**config.mk**
```make
export PLATFORM = ihp-sg13g2
export DESIGN_NAME = dwrr_queue_bank
export DESIGN_NICKNAME = d
export VERILOG_FILES = /design/src/rtl/dwrr_pkg.sv /design/src/rtl/sync_fifo.sv /design/src/rtl/dwrr_queue_bank.sv
export SDC_FILE = /design/constraint.sdc
export NUM_CORES = 1
export LEC_CHECK = 0
export ABC_CLOCK_PERIOD_IN_PS = 1500
export BUFFER_PORTS_ARGS = -buffer_cell sg13g2_buf_2
export CAP_MARGIN = 20
export CORE_ASPECT_RATIO = 0.5
export CORE_UTILIZATION = 59
export CTS_CLUSTER_SIZE = 8
export DETAILED_ROUTE_END_ITERATION = 10
export HOLD_SLACK_MARGIN = 0.12
export PLACE_DENSITY = 0.79
export SLEW_MARGIN = 5
export SYNTH_ARGS = -nofsm -noshare
export SYNTH_HDL_FRONTEND = slang
export SYNTH_SLANG_ARGS = --single-unit
```
**constraint.sdc**
```tcl
create_clock -name clk -period 1.5 [get_ports clk]
set_input_delay 0.225 -clock clk [delete_from_list [all_inputs] [get_ports clk]]
set_output_delay 0.225 -clock clk [all_outputs]
set_load 0.01 [all_outputs]
```
**src/rtl/dwrr_pkg.sv**
```systemverilog
// Defaults shared by the DWRR arbiter and its requestor-side queue bank.
package dwrr_pkg;
    localparam int NUM_REQS = 4;
    localparam int QWID     = 8;
    localparam int PSIZE    = 4;
    localparam int DWID     = 8;
    localparam int DEPTH    = 4;
endpackage

```
**src/rtl/sync_fifo.sv**
```systemverilog
// Single-clock FIFO with occupancy count; caller guarantees no push when full, no pop when empty.
module sync_fifo #(
    parameter  int DWID   = 8,
    parameter  int DEPTH  = 4,
    localparam int PTRWID = $clog2(DEPTH)
) (
    input  logic              clk,
    input  logic              rst,
    input  logic              push,
    input  logic [DWID-1:0]   push_data,
    input  logic              pop,
    output logic [DWID-1:0]   pop_data,
    output logic              full,
    output logic              empty,
    output logic [PTRWID:0]   count
);
    logic [DWID-1:0]   mem_q [DEPTH];
    logic [PTRWID-1:0] wr_ptr_q, wr_ptr_d;
    logic [PTRWID-1:0] rd_ptr_q, rd_ptr_d;
    logic [PTRWID:0]   count_q, count_d;

    always_comb begin
        wr_ptr_d = wr_ptr_q;
        rd_ptr_d = rd_ptr_q;
        count_d  = count_q;
        if (push) wr_ptr_d = wr_ptr_q + PTRWID'(1);
        if (pop)  rd_ptr_d = rd_ptr_q + PTRWID'(1);
        case ({push, pop})
            2'b10:   count_d = count_q + (PTRWID+1)'(1);
            2'b01:   count_d = count_q - (PTRWID+1)'(1);
            default: count_d = count_q;
        endcase
    end

    always_ff @(posedge clk or posedge rst) begin
        if (rst) begin
            wr_ptr_q <= '0;
            rd_ptr_q <= '0;
            count_q  <= '0;
        end else begin
            wr_ptr_q <= wr_ptr_d;
            rd_ptr_q <= rd_ptr_d;
            count_q  <= count_d;
        end
    end

    // Storage needs no reset: it is only read behind a non-zero count.
    always_ff @(posedge clk) begin
        if (push) mem_q[wr_ptr_q] <= push_data;
    end

    assign pop_data = mem_q[rd_ptr_q];
    assign full     = (count_q == (PTRWID+1)'(DEPTH));
    assign empty    = (count_q == '0);
    assign count    = count_q;
endmodule

```
**src/rtl/dwrr_queue_bank.sv**
```systemverilog
// Per-requestor packet FIFOs feeding the DWRR arbiter; granted heads move into a registered output stage.
module dwrr_queue_bank #(
    parameter  int NUM_REQS = dwrr_pkg::NUM_REQS,
    parameter  int DWID     = dwrr_pkg::DWID,
    parameter  int DEPTH    = dwrr_pkg::DEPTH,
    localparam int CNTWID   = $clog2(NUM_REQS),
    localparam int PTRWID   = $clog2(DEPTH)
) (
    input  logic                           clk,
    input  logic                           rst,
    input  logic [NUM_REQS-1:0]            push_valid,
    input  logic [NUM_REQS*DWID-1:0]       push_data,
    output logic [NUM_REQS-1:0]            push_ready,
    output logic [NUM_REQS-1:0]            reqs,
    input  logic [NUM_REQS-1:0]            gnt,
    output logic                           blk,
    output logic                           out_valid,
    output logic [DWID-1:0]                out_data,
    output logic [CNTWID-1:0]              out_id,
    input  logic                           out_ready,
    output logic [NUM_REQS*(PTRWID+1)-1:0] occupancy,
    output logic                           err
);
    logic [NUM_REQS-1:0] full, empty, pop;
    logic [DWID-1:0]     head [NUM_REQS];
    logic [PTRWID:0]     cnt  [NUM_REQS];

    logic              out_valid_q, out_valid_d;
    logic [DWID-1:0]   out_data_q, out_data_d;
    logic [CNTWID-1:0] out_id_q, out_id_d;
    logic              err_q, err_d;

    logic              gnt_any, gnt_multi, gnt_bad, pop_ok;
    logic [DWID-1:0]   head_sel;
    logic [CNTWID-1:0] gnt_idx;

    for (genvar i = 0; i < NUM_REQS; i++) begin : g_q
        sync_fifo #(.DWID(DWID), .DEPTH(DEPTH)) u_fifo (
            .clk       (clk),
            .rst       (rst),
            .push      (push_valid[i] & ~full[i]),
            .push_data (push_data[i*DWID +: DWID]),
            .pop       (pop[i]),
            .pop_data  (head[i]),
            .full      (full[i]),
            .empty     (empty[i]),
            .count     (cnt[i])
        );
        assign occupancy[i*(PTRWID+1) +: (PTRWID+1)] = cnt[i];
    end

    assign push_ready = ~full;
    assign blk        = out_valid_q & ~out_ready;
    assign reqs       = ~empty & {NUM_REQS{~blk}};

    // A bad grant is dropped whole: no pop on any queue, only the error flag moves.
    assign gnt_any   = |gnt;
    assign gnt_multi = |(gnt & (gnt - NUM_REQS'(1)));
    assign gnt_bad   = |(gnt & ~reqs);
    assign pop_ok    = gnt_any & ~gnt_multi & ~gnt_bad;
    assign pop       = pop_ok ? gnt : '0;

    always_comb begin
        head_sel = '0;
        gnt_idx  = '0;
        for (int i = 0; i < NUM_REQS; i++) begin
            if (gnt[i]) begin
                head_sel = head[i];
                gnt_idx  = CNTWID'(i);
            end
        end
    end

    always_comb begin
        out_valid_d = out_valid_q;
        out_data_d  = out_data_q;
        out_id_d    = out_id_q;
        err_d       = err_q | (gnt_any & (gnt_multi | gnt_bad));
        if (pop_ok) begin
            out_valid_d = 1'b1;
            out_data_d  = head_sel;
            out_id_d    = gnt_idx;
        end else if (out_ready) begin
            out_valid_d = 1'b0;
        end
    end

    always_ff @(posedge clk or posedge rst) begin
        if (rst) begin
            out_valid_q <= 1'b0;
            out_data_q  <= '0;
            out_id_q    <= '0;
            err_q       <= 1'b0;
        end else begin
            out_valid_q <= out_valid_d;
            out_data_q  <= out_data_d;
            out_id_q    <= out_id_d;
            err_q       <= err_d;
        end
    end

    assign out_valid = out_valid_q;
    assign out_data  = out_data_q;
    assign out_id    = out_id_q;
    assign err       = err_q;
endmodule

```
==> results.sh, run 1 <==
export IMPL_initial_core_util_pct=60.3
export IMPL_netlist_instances=625
export IMPL_cts_buffers=49
export IMPL_portBuffers=75
export IMPL_worstSetupPathType="register to register"
export IMPL_wl_per_cell_um=27.3
export IMPL_fp_dieH_um=147
export IMPL_cts_tree="done"
export IMPL_period_share_pct=91.1
export IMPL_setup_viol=0
export IMPL_vias=5303
export IMPL_reg2reg_depth=6
export IMPL_dp_hpwl_mm=17.4
export IMPL_h_tree_depth=5
export IMPL_num_fill_cells=940
export IMPL_worst_slew_pin_slew_ps=546
export IMPL_clk_pin_slew_worst_paths_ps=30
export IMPL_slew_viol_final=0
export IMPL_vias_per_cell=5.83
export IMPL_synth_top_area_share_pct=55.8
export IMPL_place_inst=819
export IMPL_post_cts_resized=0
export IMPL_antenna_found_initial=0
export IMPL_root_buffer="buf_8"
export IMPL_cts_sinks=168
export IMPL_crit_cells=6
export IMPL_peakVddDrop_mv=7.94
export IMPL_seq_area_um2=8230
export IMPL_synth_cell_types=38
export IMPL_hold_class="primary input to register"
export IMPL_fin_skew_ps=8.65
export IMPL_end_kind="register"
export IMPL_avgSynthCellArea_um2=23.6
export IMPL_metal3_length_mm=10.3
export IMPL_die_w_um=259
export IMPL_reg2reg_slack_ps=130
export IMPL_ioPinCount=76
export IMPL_drc=0
export IMPL_maxCapViolCount=0
export IMPL_path_delay_family="simple AND/OR/NAND/NOR gates"
export IMPL_antenna_cells=0
export IMPL_clock_path_buffers=3
export IMPL_finalInstanceArea_um2=18300
export IMPL_crit_path_start_kind="register"
export IMPL_grt_usage_pct=8.91
export IMPL_relSlewSlack_pct=78.2
export IMPL_crit_chain="buf_8 -> mux2_1 -> a22oi_1 -> nand4_1 -> nor2b_1 -> mux2_1"
export IMPL_violations="max-fanout violations"
export IMPL_multi_input_area_um2=5820
export IMPL_synth_ff_type="dfrbpq_1"
export IMPL_stdcell_count=910
export IMPL_power_leakage_uw=0.547
export IMPL_yosys_warnings=1
export IMPL_synth_top_cell_by_area="dfrbpq_1"
export IMPL_worst_path_buf_inv=1
export IMPL_routed_wl_mm=24.8
export IMPL_syn_area_um2=14800
export IMPL_max_stage_delay_ps=280
export IMPL_yosys_top_cells_area="dfrbpq_1 56%, mux2_1 21%, mux4_1 4.1%"
export IMPL_worstPathMaxFanout=8
export IMPL_grt_pass1_wl_mm=39.4
export IMPL_period_needed_ps=1370
export IMPL_layout_nets=947
export IMPL_drt_metal2_wl_mm=14.1
export IMPL_seq_area_frac_synth_pct=55.8
export IMPL_clk_latency_ps=370
export IMPL_rr_startpoint="g_q[1].u_fifo.rd_ptr_q[0]"
export IMPL_endpoint="out_data[2]"
export IMPL_area_delta_synth_final_pct=23.8
export IMPL_overflow=0
export IMPL_first_global_vias=5732
export IMPL_max_freq_mhz=732
export IMPL_fanout_violations=1
export IMPL_critPathLaunch="g_q[1].u_fifo.rd_ptr_q[0]"
export IMPL_status="finished, violations left"
export IMPL_regToRegEndpoint="out_data[2]"
export IMPL_drive_above_1_share_pct=16.6
export IMPL_rsz0062_at_grt="false"
export IMPL_synthTopCellsByCount="172 x mux2_1, 168 x dfrbpq_1, 24 x buf_2, 20 x xnor2_1, 18 x inv_1"
export IMPL_dr_wl_metal4_um=427
export IMPL_crit_top_cell="mux2_1"
export IMPL_final_core_util_pct=74.7
export IMPL_power_density_nw_per_um2=1080
export IMPL_worstPathRequired_ps=1750
export IMPL_ys_ff_latch=168
export IMPL_timing_critical_path_arrival_ps=1610
export IMPL_finalSetupTns_ps=0
export IMPL_synth_most_common_cell="mux2_1"
export IMPL_dieArea_um2=38000
export IMPL_slowest_stage="dfrbpq_1"
export IMPL_postPlaceCellArea_um2=16200
export IMPL_globalplace_congestion=0.470
export IMPL_drtPass1Iterations=5
export IMPL_tap_cells=0
export IMPL_fp_coreArea_um2=24500
export IMPL_grt_max_degree=17
export IMPL_num_rows=29
export IMPL_drt_iter0_drc=295
export IMPL_hold_viol_final=0
export IMPL_ant_nets=0
==> worst register-to-register path, delay by kind of cell (launching register included) <==
kind / cells / stage delay (ps)
multiplexers: 2 / 270
AO/OA/AOI/OAI: 1 / 130
flip-flops: 1 / 280
AND/OR/NAND/NOR: 2 / 420
buffers and inverters: 1 / 140
==> flip-flops by register name (all words and copies together) (netlist names) <==
name,cells
g_q.u_fifo.mem_q,128
g_q.u_fifo.count,12
g_q.u_fifo.rd_ptr_q,8
g_q.u_fifo.wr_ptr_q,8
out_data,8
out_id,2
err,1
out_valid,1
==> stage by stage <==
stage                     hold slack, ps  total power (uW)  setup slack, ps
after floorplan                      269             13800              305
after global placement               283             14900              159
after detailed placement             286             15000              124
after CTS                            128             19800              115
after global routing                 140             20600             4.50
final                                149             19700              133
==> worst min-delay path by stage <==
stage	start	to	slack (ps)	cells past startpoint
2_1_floorplan	g_q[1].u_fifo.rd_ptr_q[1]	g_q[1].u_fifo.rd_ptr_q[1]	270	1
3_3_place_gp	g_q[1].u_fifo.rd_ptr_q[1]	g_q[1].u_fifo.rd_ptr_q[1]	280	1
3_5_place_dp	g_q[1].u_fifo.rd_ptr_q[1]	g_q[1].u_fifo.rd_ptr_q[1]	290	1
4_1_cts	push_valid[0]	g_q[0].u_fifo.wr_ptr_q[0]	130	4
5_1_grt	gnt[3]	err	140	4
6_report	push_valid[2]	g_q[2].u_fifo.count[2]	150	4
==> cells by family (layout without fill, tap and decap cells) <==
logic type | count (synthesis) | after routing | synth area share (%)
muxes | 188 | 188 | 25.3
and+or+nand+nor | 126 | 126 | 8.39
AOI/OAI and AO/OA | 46 | 46 | 3.29
buffers and inverters | 71 | 229 | 4.74
DFF | 168 | 168 | 55.8
other | 1 | 128 | 0.0492
xor gates and xnor gates | 25 | 25 | 2.46
==> cell type report <==
| class | count | share of cell area [%] |
|---|---|---|
| multi-input combinational | 385 | 31.8 |
| clock buffer | 49 | 8.23 |
| clock inverter | 8 | 0.238 |
| sequential | 168 | 45.1 |
| tie | 128 | 5.09 |
| inverter | 19 | 0.636 |
| timing repair buffer | 153 | 8.91 |
==> placed cells by master (no fill, tap or decap), types with 3 or more instances in the layout <==
| master | n |
|---|---|
| a21oi_1 | 12 |
| nor2b_1 | 9 |
| xnor2_1 | 20 |
| a21oi_2 | 5 |
| nor2_1 | 17 |
| nand3_1 | 17 |
| a221oi_1 | 3 |
| mux4_1 | 16 |
| and4_1 | 4 |
| nor3_1 | 8 |
| or3_1 | 3 |
| dlygate4sd3_1 | 34 |
| buf_1 | 31 |
| buf_2 | 84 |
| nand4_1 | 9 |
| and2_1 | 7 |
| nand2_1 | 15 |
| nor3_2 | 3 |
| xor2_1 | 5 |
| o21ai_1 | 14 |
| dfrbpq_1 | 168 |
| mux2_1 | 172 |
| or2_1 | 3 |
| buf_8 | 36 |
| nand3b_1 | 12 |
| inv_1 | 26 |
| tiehi | 128 |
| nand2b_1 | 11 |
| buf_16 | 16 |
| a22oi_1 | 10 |
==> report_power, final <==
group	switching (uW)	internal, uW
logic	1880	3070
registers	979	9150
clock network	1480	3180
==> metal layers <==
layer,global-route usage [%],share of wire (%)
Metal3,13.6,41
Metal2,23.0,57
Metal5,0,0
Metal4,0.0458,1.7
==> what timing repair did <==
action	4_1_cts	5_1_grt
setup buffers	0	0
hold buffers	34	0
endpoints found under the hold margin	130	0
(Power assumes the default switching activity.)
==> run 2: changes to the inputs <==
--- a/config.mk
+++ b/config.mk
@@ -14,7 +14,8 @@
 export DETAILED_ROUTE_END_ITERATION = 10
 export HOLD_SLACK_MARGIN = 0.12
 export PLACE_DENSITY = 0.79
-export SLEW_MARGIN = 5
+export RECOVER_POWER = 25
+export SLEW_MARGIN = 20
 export SYNTH_ARGS = -nofsm -noshare
 export SYNTH_HDL_FRONTEND = slang
 export SYNTH_SLANG_ARGS = --single-unit
==> run 2 against run 1 <==
Compared with the run above: the run still ends with max-fanout violations unresolved; die area unchanged; hold slack about the same; clock-buffer cell count unchanged.
==> results.sh, run 2 (synthesis gave the netlist of run 1 again) <==
export IMPL_status="finished, violations left"
export IMPL_num_fill_cells=946
export IMPL_peakVddDrop_mv=7.94
export IMPL_globalplace_congestion=0.470
export IMPL_cts_tree="done"
export IMPL_dp_hpwl_mm=17.4
export IMPL_antenna_found_initial=0
export IMPL_cts_buffers=49
export IMPL_post_cts_repair_setup_buffers=0
export IMPL_antenna_cells=0
export IMPL_clk_latency_ps=370
export IMPL_fanout_violations=1
export IMPL_vias=5291
export IMPL_violations="max-fanout violations"
export IMPL_worstSetupPathType="register to register"
export IMPL_routed_wl_mm=24.8
export IMPL_tap_cells=0
export IMPL_metal3_length_mm=10.3
export IMPL_drc=0
export IMPL_initial_core_util_pct=60.3
export IMPL_power_density_nw_per_um2=1080
export IMPL_drtPass1Iterations=5
export IMPL_grt_max_degree=17
export IMPL_clock_path_buffers=3
export IMPL_worst_slack_ps=141
export IMPL_rsz0062_at_grt="false"
export IMPL_area_delta_synth_final_pct=23.6
export IMPL_fp_dieH_um=147
export IMPL_setup_viol=0
export IMPL_vias_per_cell=5.81
export IMPL_wl_per_cell_um=27.2
export IMPL_cts_sinks=168
export IMPL_max_freq_mhz=736
export IMPL_power_leakage_uw=0.547
export IMPL_fp_coreArea_um2=24500
export IMPL_ant_nets=0
export IMPL_clk_pin_slew_worst_paths_ps=30
export IMPL_root_buffer="buf_8"
export IMPL_portBuffers=75
export IMPL_worst_slew_pin_slew_ps=546
export IMPL_grt_pass1_wl_mm=39.4
export IMPL_num_rows=29
export IMPL_final_core_util_pct=74.5
export IMPL_first_global_vias=5732
export IMPL_slew_viol_final=0
export IMPL_period_needed_ps=1360
export IMPL_timing_critical_path_arrival_ps=1600
export IMPL_final_common_cell="mux2_1"
export IMPL_drive_above_1_share_pct=14.9
export IMPL_grt_usage_pct=8.91
export IMPL_crit_path_start_kind="register"
export IMPL_drt_metal2_wl_mm=14.0
export IMPL_hold_class="primary input to register"
export IMPL_die_w_um=259
export IMPL_largest_reg_flops=128
export IMPL_place_inst=819
export IMPL_ioPinCount=76
export IMPL_layout_nets=947
export IMPL_fin_skew_ps=9.08
export IMPL_place_ws_ps=124
export IMPL_overflow=0
export IMPL_period_share_pct=90.6
export IMPL_maxCapViolCount=0
export IMPL_dieArea_um2=38000
export IMPL_dr_wl_metal4_um=547
export IMPL_worstPathMaxFanout=8
export IMPL_relSlewSlack_pct=78.2
export IMPL_drt_iter0_drc=252
export IMPL_power_total_uw=19700
export IMPL_h_tree_depth=5
export IMPL_stdcell_count=910
export IMPL_end_kind="register"
export IMPL_post_cts_resized=0
export IMPL_hold_viol_final=0
export IMPL_finalSetupTns_ps=0
export IMPL_final_cell_mix="172 x mux2_1, 168 x dfrbpq_1, 128 x tiehi"
export IMPL_worstPathRequired_ps=1750
export IMPL_regMostFlops="g_q.u_fifo.mem_q"
run 2: changes by cell type in the layout (fill, tap and decap cells not counted):
cell,before,now
buf_2,84,69
buf_1,31,46
run 2: path summary, 6_finish.rpt:
check | start | end | slack (ps) | depth (start not counted)
setup / recovery | g_q[1].u_fifo.rd_ptr_q[0] | out_data[2] | 140 | 6
hold / removal | push_valid[2] | g_q[2].u_fifo.count[2] | 150 | 4
setup reg to reg | g_q[1].u_fifo.rd_ptr_q[0] | out_data[2] | 140 | 6
hold reg to reg | g_q[1].u_fifo.rd_ptr_q[1] | g_q[1].u_fifo.rd_ptr_q[1] | 290 | 1
max in group asynchronous | rst | g_q[1].u_fifo.count[0] | 810 | 4
min in group asynchronous | rst | out_data[4] | 210 | 2
run 2: metrics by stage:
step	hold WS, ps	area (um^2)
finish	149	18200
CTS	128	18300
floorplan	269	15700
detailed placement	286	16200
global placement	283	16200
global route	140	18200
run 2: timing repair:
action / in CTS / in global routing
hold buffers: 34 / 0
endpoints found under the setup margin: 0 / 0
endpoints found under the hold margin: 130 / 0
run 2: per-layer routing:
metal / track usage [%] / share of wire [%]
Metal2: 23.0 / 56
Metal3: 13.6 / 41
Metal4: 0.0458 / 2.2
Metal5: 0 / 0
run 2: power breakdown:
part,switching [uW],internal [uW]
registers,974,9150
logic,1870,3040
clock network,1480,3180
total,4320,15400
run 2: layout make-up:
type	instances	area (um^2)	area share, %
clock buffer	49	1500	8.25
sequential	168	8230	45.1
inverter	19	116	0.637
tie	128	929	5.09
clock inverter	8	43.5	0.239
timing repair buffer	153	1600	8.77
multi-input combinational	385	5820	31.9
run 2: worst max-delay path: stages, from the launching register on:
cell	delay (ps)
dfrbpq_1	280
buf_8	140
mux2_1	160
a22oi_1	130
nand4_1	270
nor2b_1	140
mux2_1	110
==> run 3: changes to the inputs <==
--- a/config.mk
+++ b/config.mk
@@ -5,7 +5,7 @@
 export SDC_FILE = /design/constraint.sdc
 export NUM_CORES = 1
 export LEC_CHECK = 0
-export ABC_CLOCK_PERIOD_IN_PS = 1500
+export ABC_CLOCK_PERIOD_IN_PS = 1450
 export BUFFER_PORTS_ARGS = -buffer_cell sg13g2_buf_2
 export CAP_MARGIN = 20
 export CORE_ASPECT_RATIO = 0.5
==> constraint.sdc (replaced) <==
create_clock -name clk -period 1.45 [get_ports clk]
set_input_delay 0.2175 -clock clk [delete_from_list [all_inputs] [get_ports clk]]
set_output_delay 0.2175 -clock clk [all_outputs]
set_load 0.01 [all_outputs]
==> run 3 against run 2 <==
Compared with the run above: the run still ends with max-fanout violations unresolved; global-route usage increased by 0.37 points; cell count increased by 1.2%; clock power increased by 4%; core utilization increased by 0.39 points; first-iteration DRC count increased by 2.0%; register-to-register slack about the same; critical endpoint is now out_data[4].
==> results.sh, run 3 (synthesis gave the netlist of run 1 again) <==
export IMPL_peakVddDrop_mv=14.8
export IMPL_ioPinCount=76
export IMPL_clk_latency_ps=370
export IMPL_largest_reg_flops=128
export IMPL_rr_startpoint="g_q[0].u_fifo.count[1]"
export IMPL_drc=0
export IMPL_final_cell_mix="172 x mux2_1, 167 x dfrbpq_1, 128 x tiehi"
export IMPL_period_share_pct=91.9
export IMPL_crit_chain="dlygate4sd3_1 -> buf_2 -> nor2b_2 -> buf_2 -> buf_2 -> nand3_1 -> nand4_1 -> nor2b_1 -> mux2_1"
export IMPL_worstPathMaxFanout=8
export IMPL_crit_top_cell="buf_2"
export IMPL_maxCapViolCount=0
export IMPL_worst_slew_pin_slew_ps=572
export IMPL_clk_pin_slew_worst_paths_ps=30
export IMPL_p_switching_uw=4610
export IMPL_power_density_nw_per_um2=1120
export IMPL_clockPowerShare_pct=23.5
export IMPL_crit_path_start_kind="primary input"
export IMPL_root_buffer="buf_8"
export IMPL_layout_nets=958
export IMPL_finalSetupTns_ps=0
export IMPL_grt_max_degree=17
export IMPL_ant_nets=0
export IMPL_globalplace_congestion=0.469
export IMPL_antenna_cells=0
export IMPL_status="finished, violations left"
export IMPL_cts_sinks=168
export IMPL_fp_dieH_um=147
export IMPL_regToRegEndpoint="g_q[0].u_fifo.mem_q[2][4]"
export IMPL_vias=5394
export IMPL_wl_per_cell_um=28.5
export IMPL_fin_skew_ps=6.71
export IMPL_initial_core_util_pct=60.3
export IMPL_p_int_uw=15900
export IMPL_tap_cells=0
export IMPL_cts_tree="done"
export IMPL_worstPathRequired_ps=1690
export IMPL_dp_hpwl_mm=18.4
export IMPL_worstSetupPathType="primary input to register"
export IMPL_postPlaceCellArea_um2=16200
export IMPL_cts_buffers=49
export IMPL_reg2reg_depth=4
export IMPL_drtPass1Iterations=4
export IMPL_slew_viol_final=0
export IMPL_setup_viol=0
export IMPL_dieArea_um2=38000
export IMPL_rsz0062_at_grt="false"
export IMPL_max_stage_delay_ps=360
export IMPL_num_fill_cells=944
export IMPL_hold_end="out_id[0]"
export IMPL_first_global_vias=5683
export IMPL_fp_coreArea_um2=24500
export IMPL_fanout_violations=1
export IMPL_violations="max-fanout violations"
export IMPL_hold_class="primary input to register"
export IMPL_slowest_stage="dlygate4sd3_1"
export IMPL_power_total_uw=20500
export IMPL_hold_path_depth=3
export IMPL_critPathLaunch="gnt[0]"
export IMPL_timing_critical_path_arrival_ps=1580
export IMPL_drt_iter0_drc=257
export IMPL_pwr_share_comb_pct=25.2
export IMPL_area_delta_synth_final_pct=24.3
export IMPL_die_w_um=259
export IMPL_p_seq_share_pct=51.3
export IMPL_hold_start="gnt[3]"
export IMPL_relSlewSlack_pct=77.2
export IMPL_overflow=0
export IMPL_num_rows=29
export IMPL_finalInstanceArea_um2=18300
export IMPL_netSwitchingFraction_pct=22.5
export IMPL_hold_viol_final=0
export IMPL_final_common_cell="mux2_1"
export IMPL_period_needed_ps=1330
export IMPL_reg2reg_slack_ps=130
export IMPL_grt_pass1_wl_mm=40.7
export IMPL_grt_usage_pct=9.27
export IMPL_drive_above_1_share_pct=15.5
export IMPL_h_tree_depth=5
export IMPL_clock_path_buffers=3
export IMPL_routed_wl_mm=26.2
export IMPL_regMostFlops="g_q.u_fifo.mem_q"
export IMPL_vias_per_cell=5.86
export IMPL_max_freq_mhz=750
export IMPL_portBuffers=75
export IMPL_end_kind="register"
export IMPL_power_leakage_uw=0.541
export IMPL_antenna_found_initial=0
## run 3: cell count changes in the layout (fill, tap and decap cells not counted), sizes merged
cell         before  now
dlygate4sd3      34   35
buf             168  178
## run 3: per-stage QoR
step	hold WS (ps)	setup slack (ps)	util, %	std cells
finish	153	118	74.9	921
global route	145	20.1	74.9	921
CTS	139	32.9	74.9	920
detailed placement	291	63.0	66.3	828
global placement	281	94.1	66.3	828
floorplan	269	262	-	752
## run 3: power by group through the flow
stage	sequential [uW]	combinational [uW]	clock, uW
2_1_floorplan	10100	4160	0
3_3_place_gp	10400	4960	0
3_5_place_dp	10600	5050	0
4_1_cts	10500	5210	4840
5_1_grt	10700	5590	5070
6_report	10500	5170	4820
## run 3: what timing repair did
action,4_1_cts,5_1_grt
gates resized for setup,0,3
endpoints found under the setup margin,0,12
hold buffers,35,0
endpoints found under the hold margin,131,0
setup buffers,0,1
## run 3: worst max path at each step
stage / depth (start not counted) / slack, ps / to
after floorplan: 9 / 260 / out_data[7]
after global placement: 6 / 90 / out_data[0]
after detailed placement: 4 / 60 / g_q[0].u_fifo.mem_q[3][3]
after CTS: 6 / 30 / out_data[6]
after global routing: 6 / 20 / out_data[6]
final: 9 / 120 / out_data[4]
## run 3: cell type report
type / instances / area [um^2] / share of cell area [%]
flip-flops and latches: 168 / 8230 / 44.9
multi-input cells: 385 / 5820 / 31.7
inverters: 19 / 116 / 0.633
clock inverters: 8 / 43.5 / 0.238
tie cells: 128 / 929 / 5.07
clock buffers: 49 / 1500 / 8.20
repair buffers: 164 / 1690 / 9.23
## run 3: metal layers
| layer | track usage [%] | routed length, um | share of wire (%) |
|---|---|---|---|
| Metal2 | 25.1 | 15400 | 59 |
| Metal3 | 13.2 | 10300 | 39 |
| Metal4 | 0 | 491 | 1.9 |
| Metal5 | 0 | 0 | 0 |
## run 3: critical path, delay by kind of cell
kind | cells | cell delay [ps]
mux | 1 | 120
simple gates | 4 | 520
buf+inv | 4 | 720
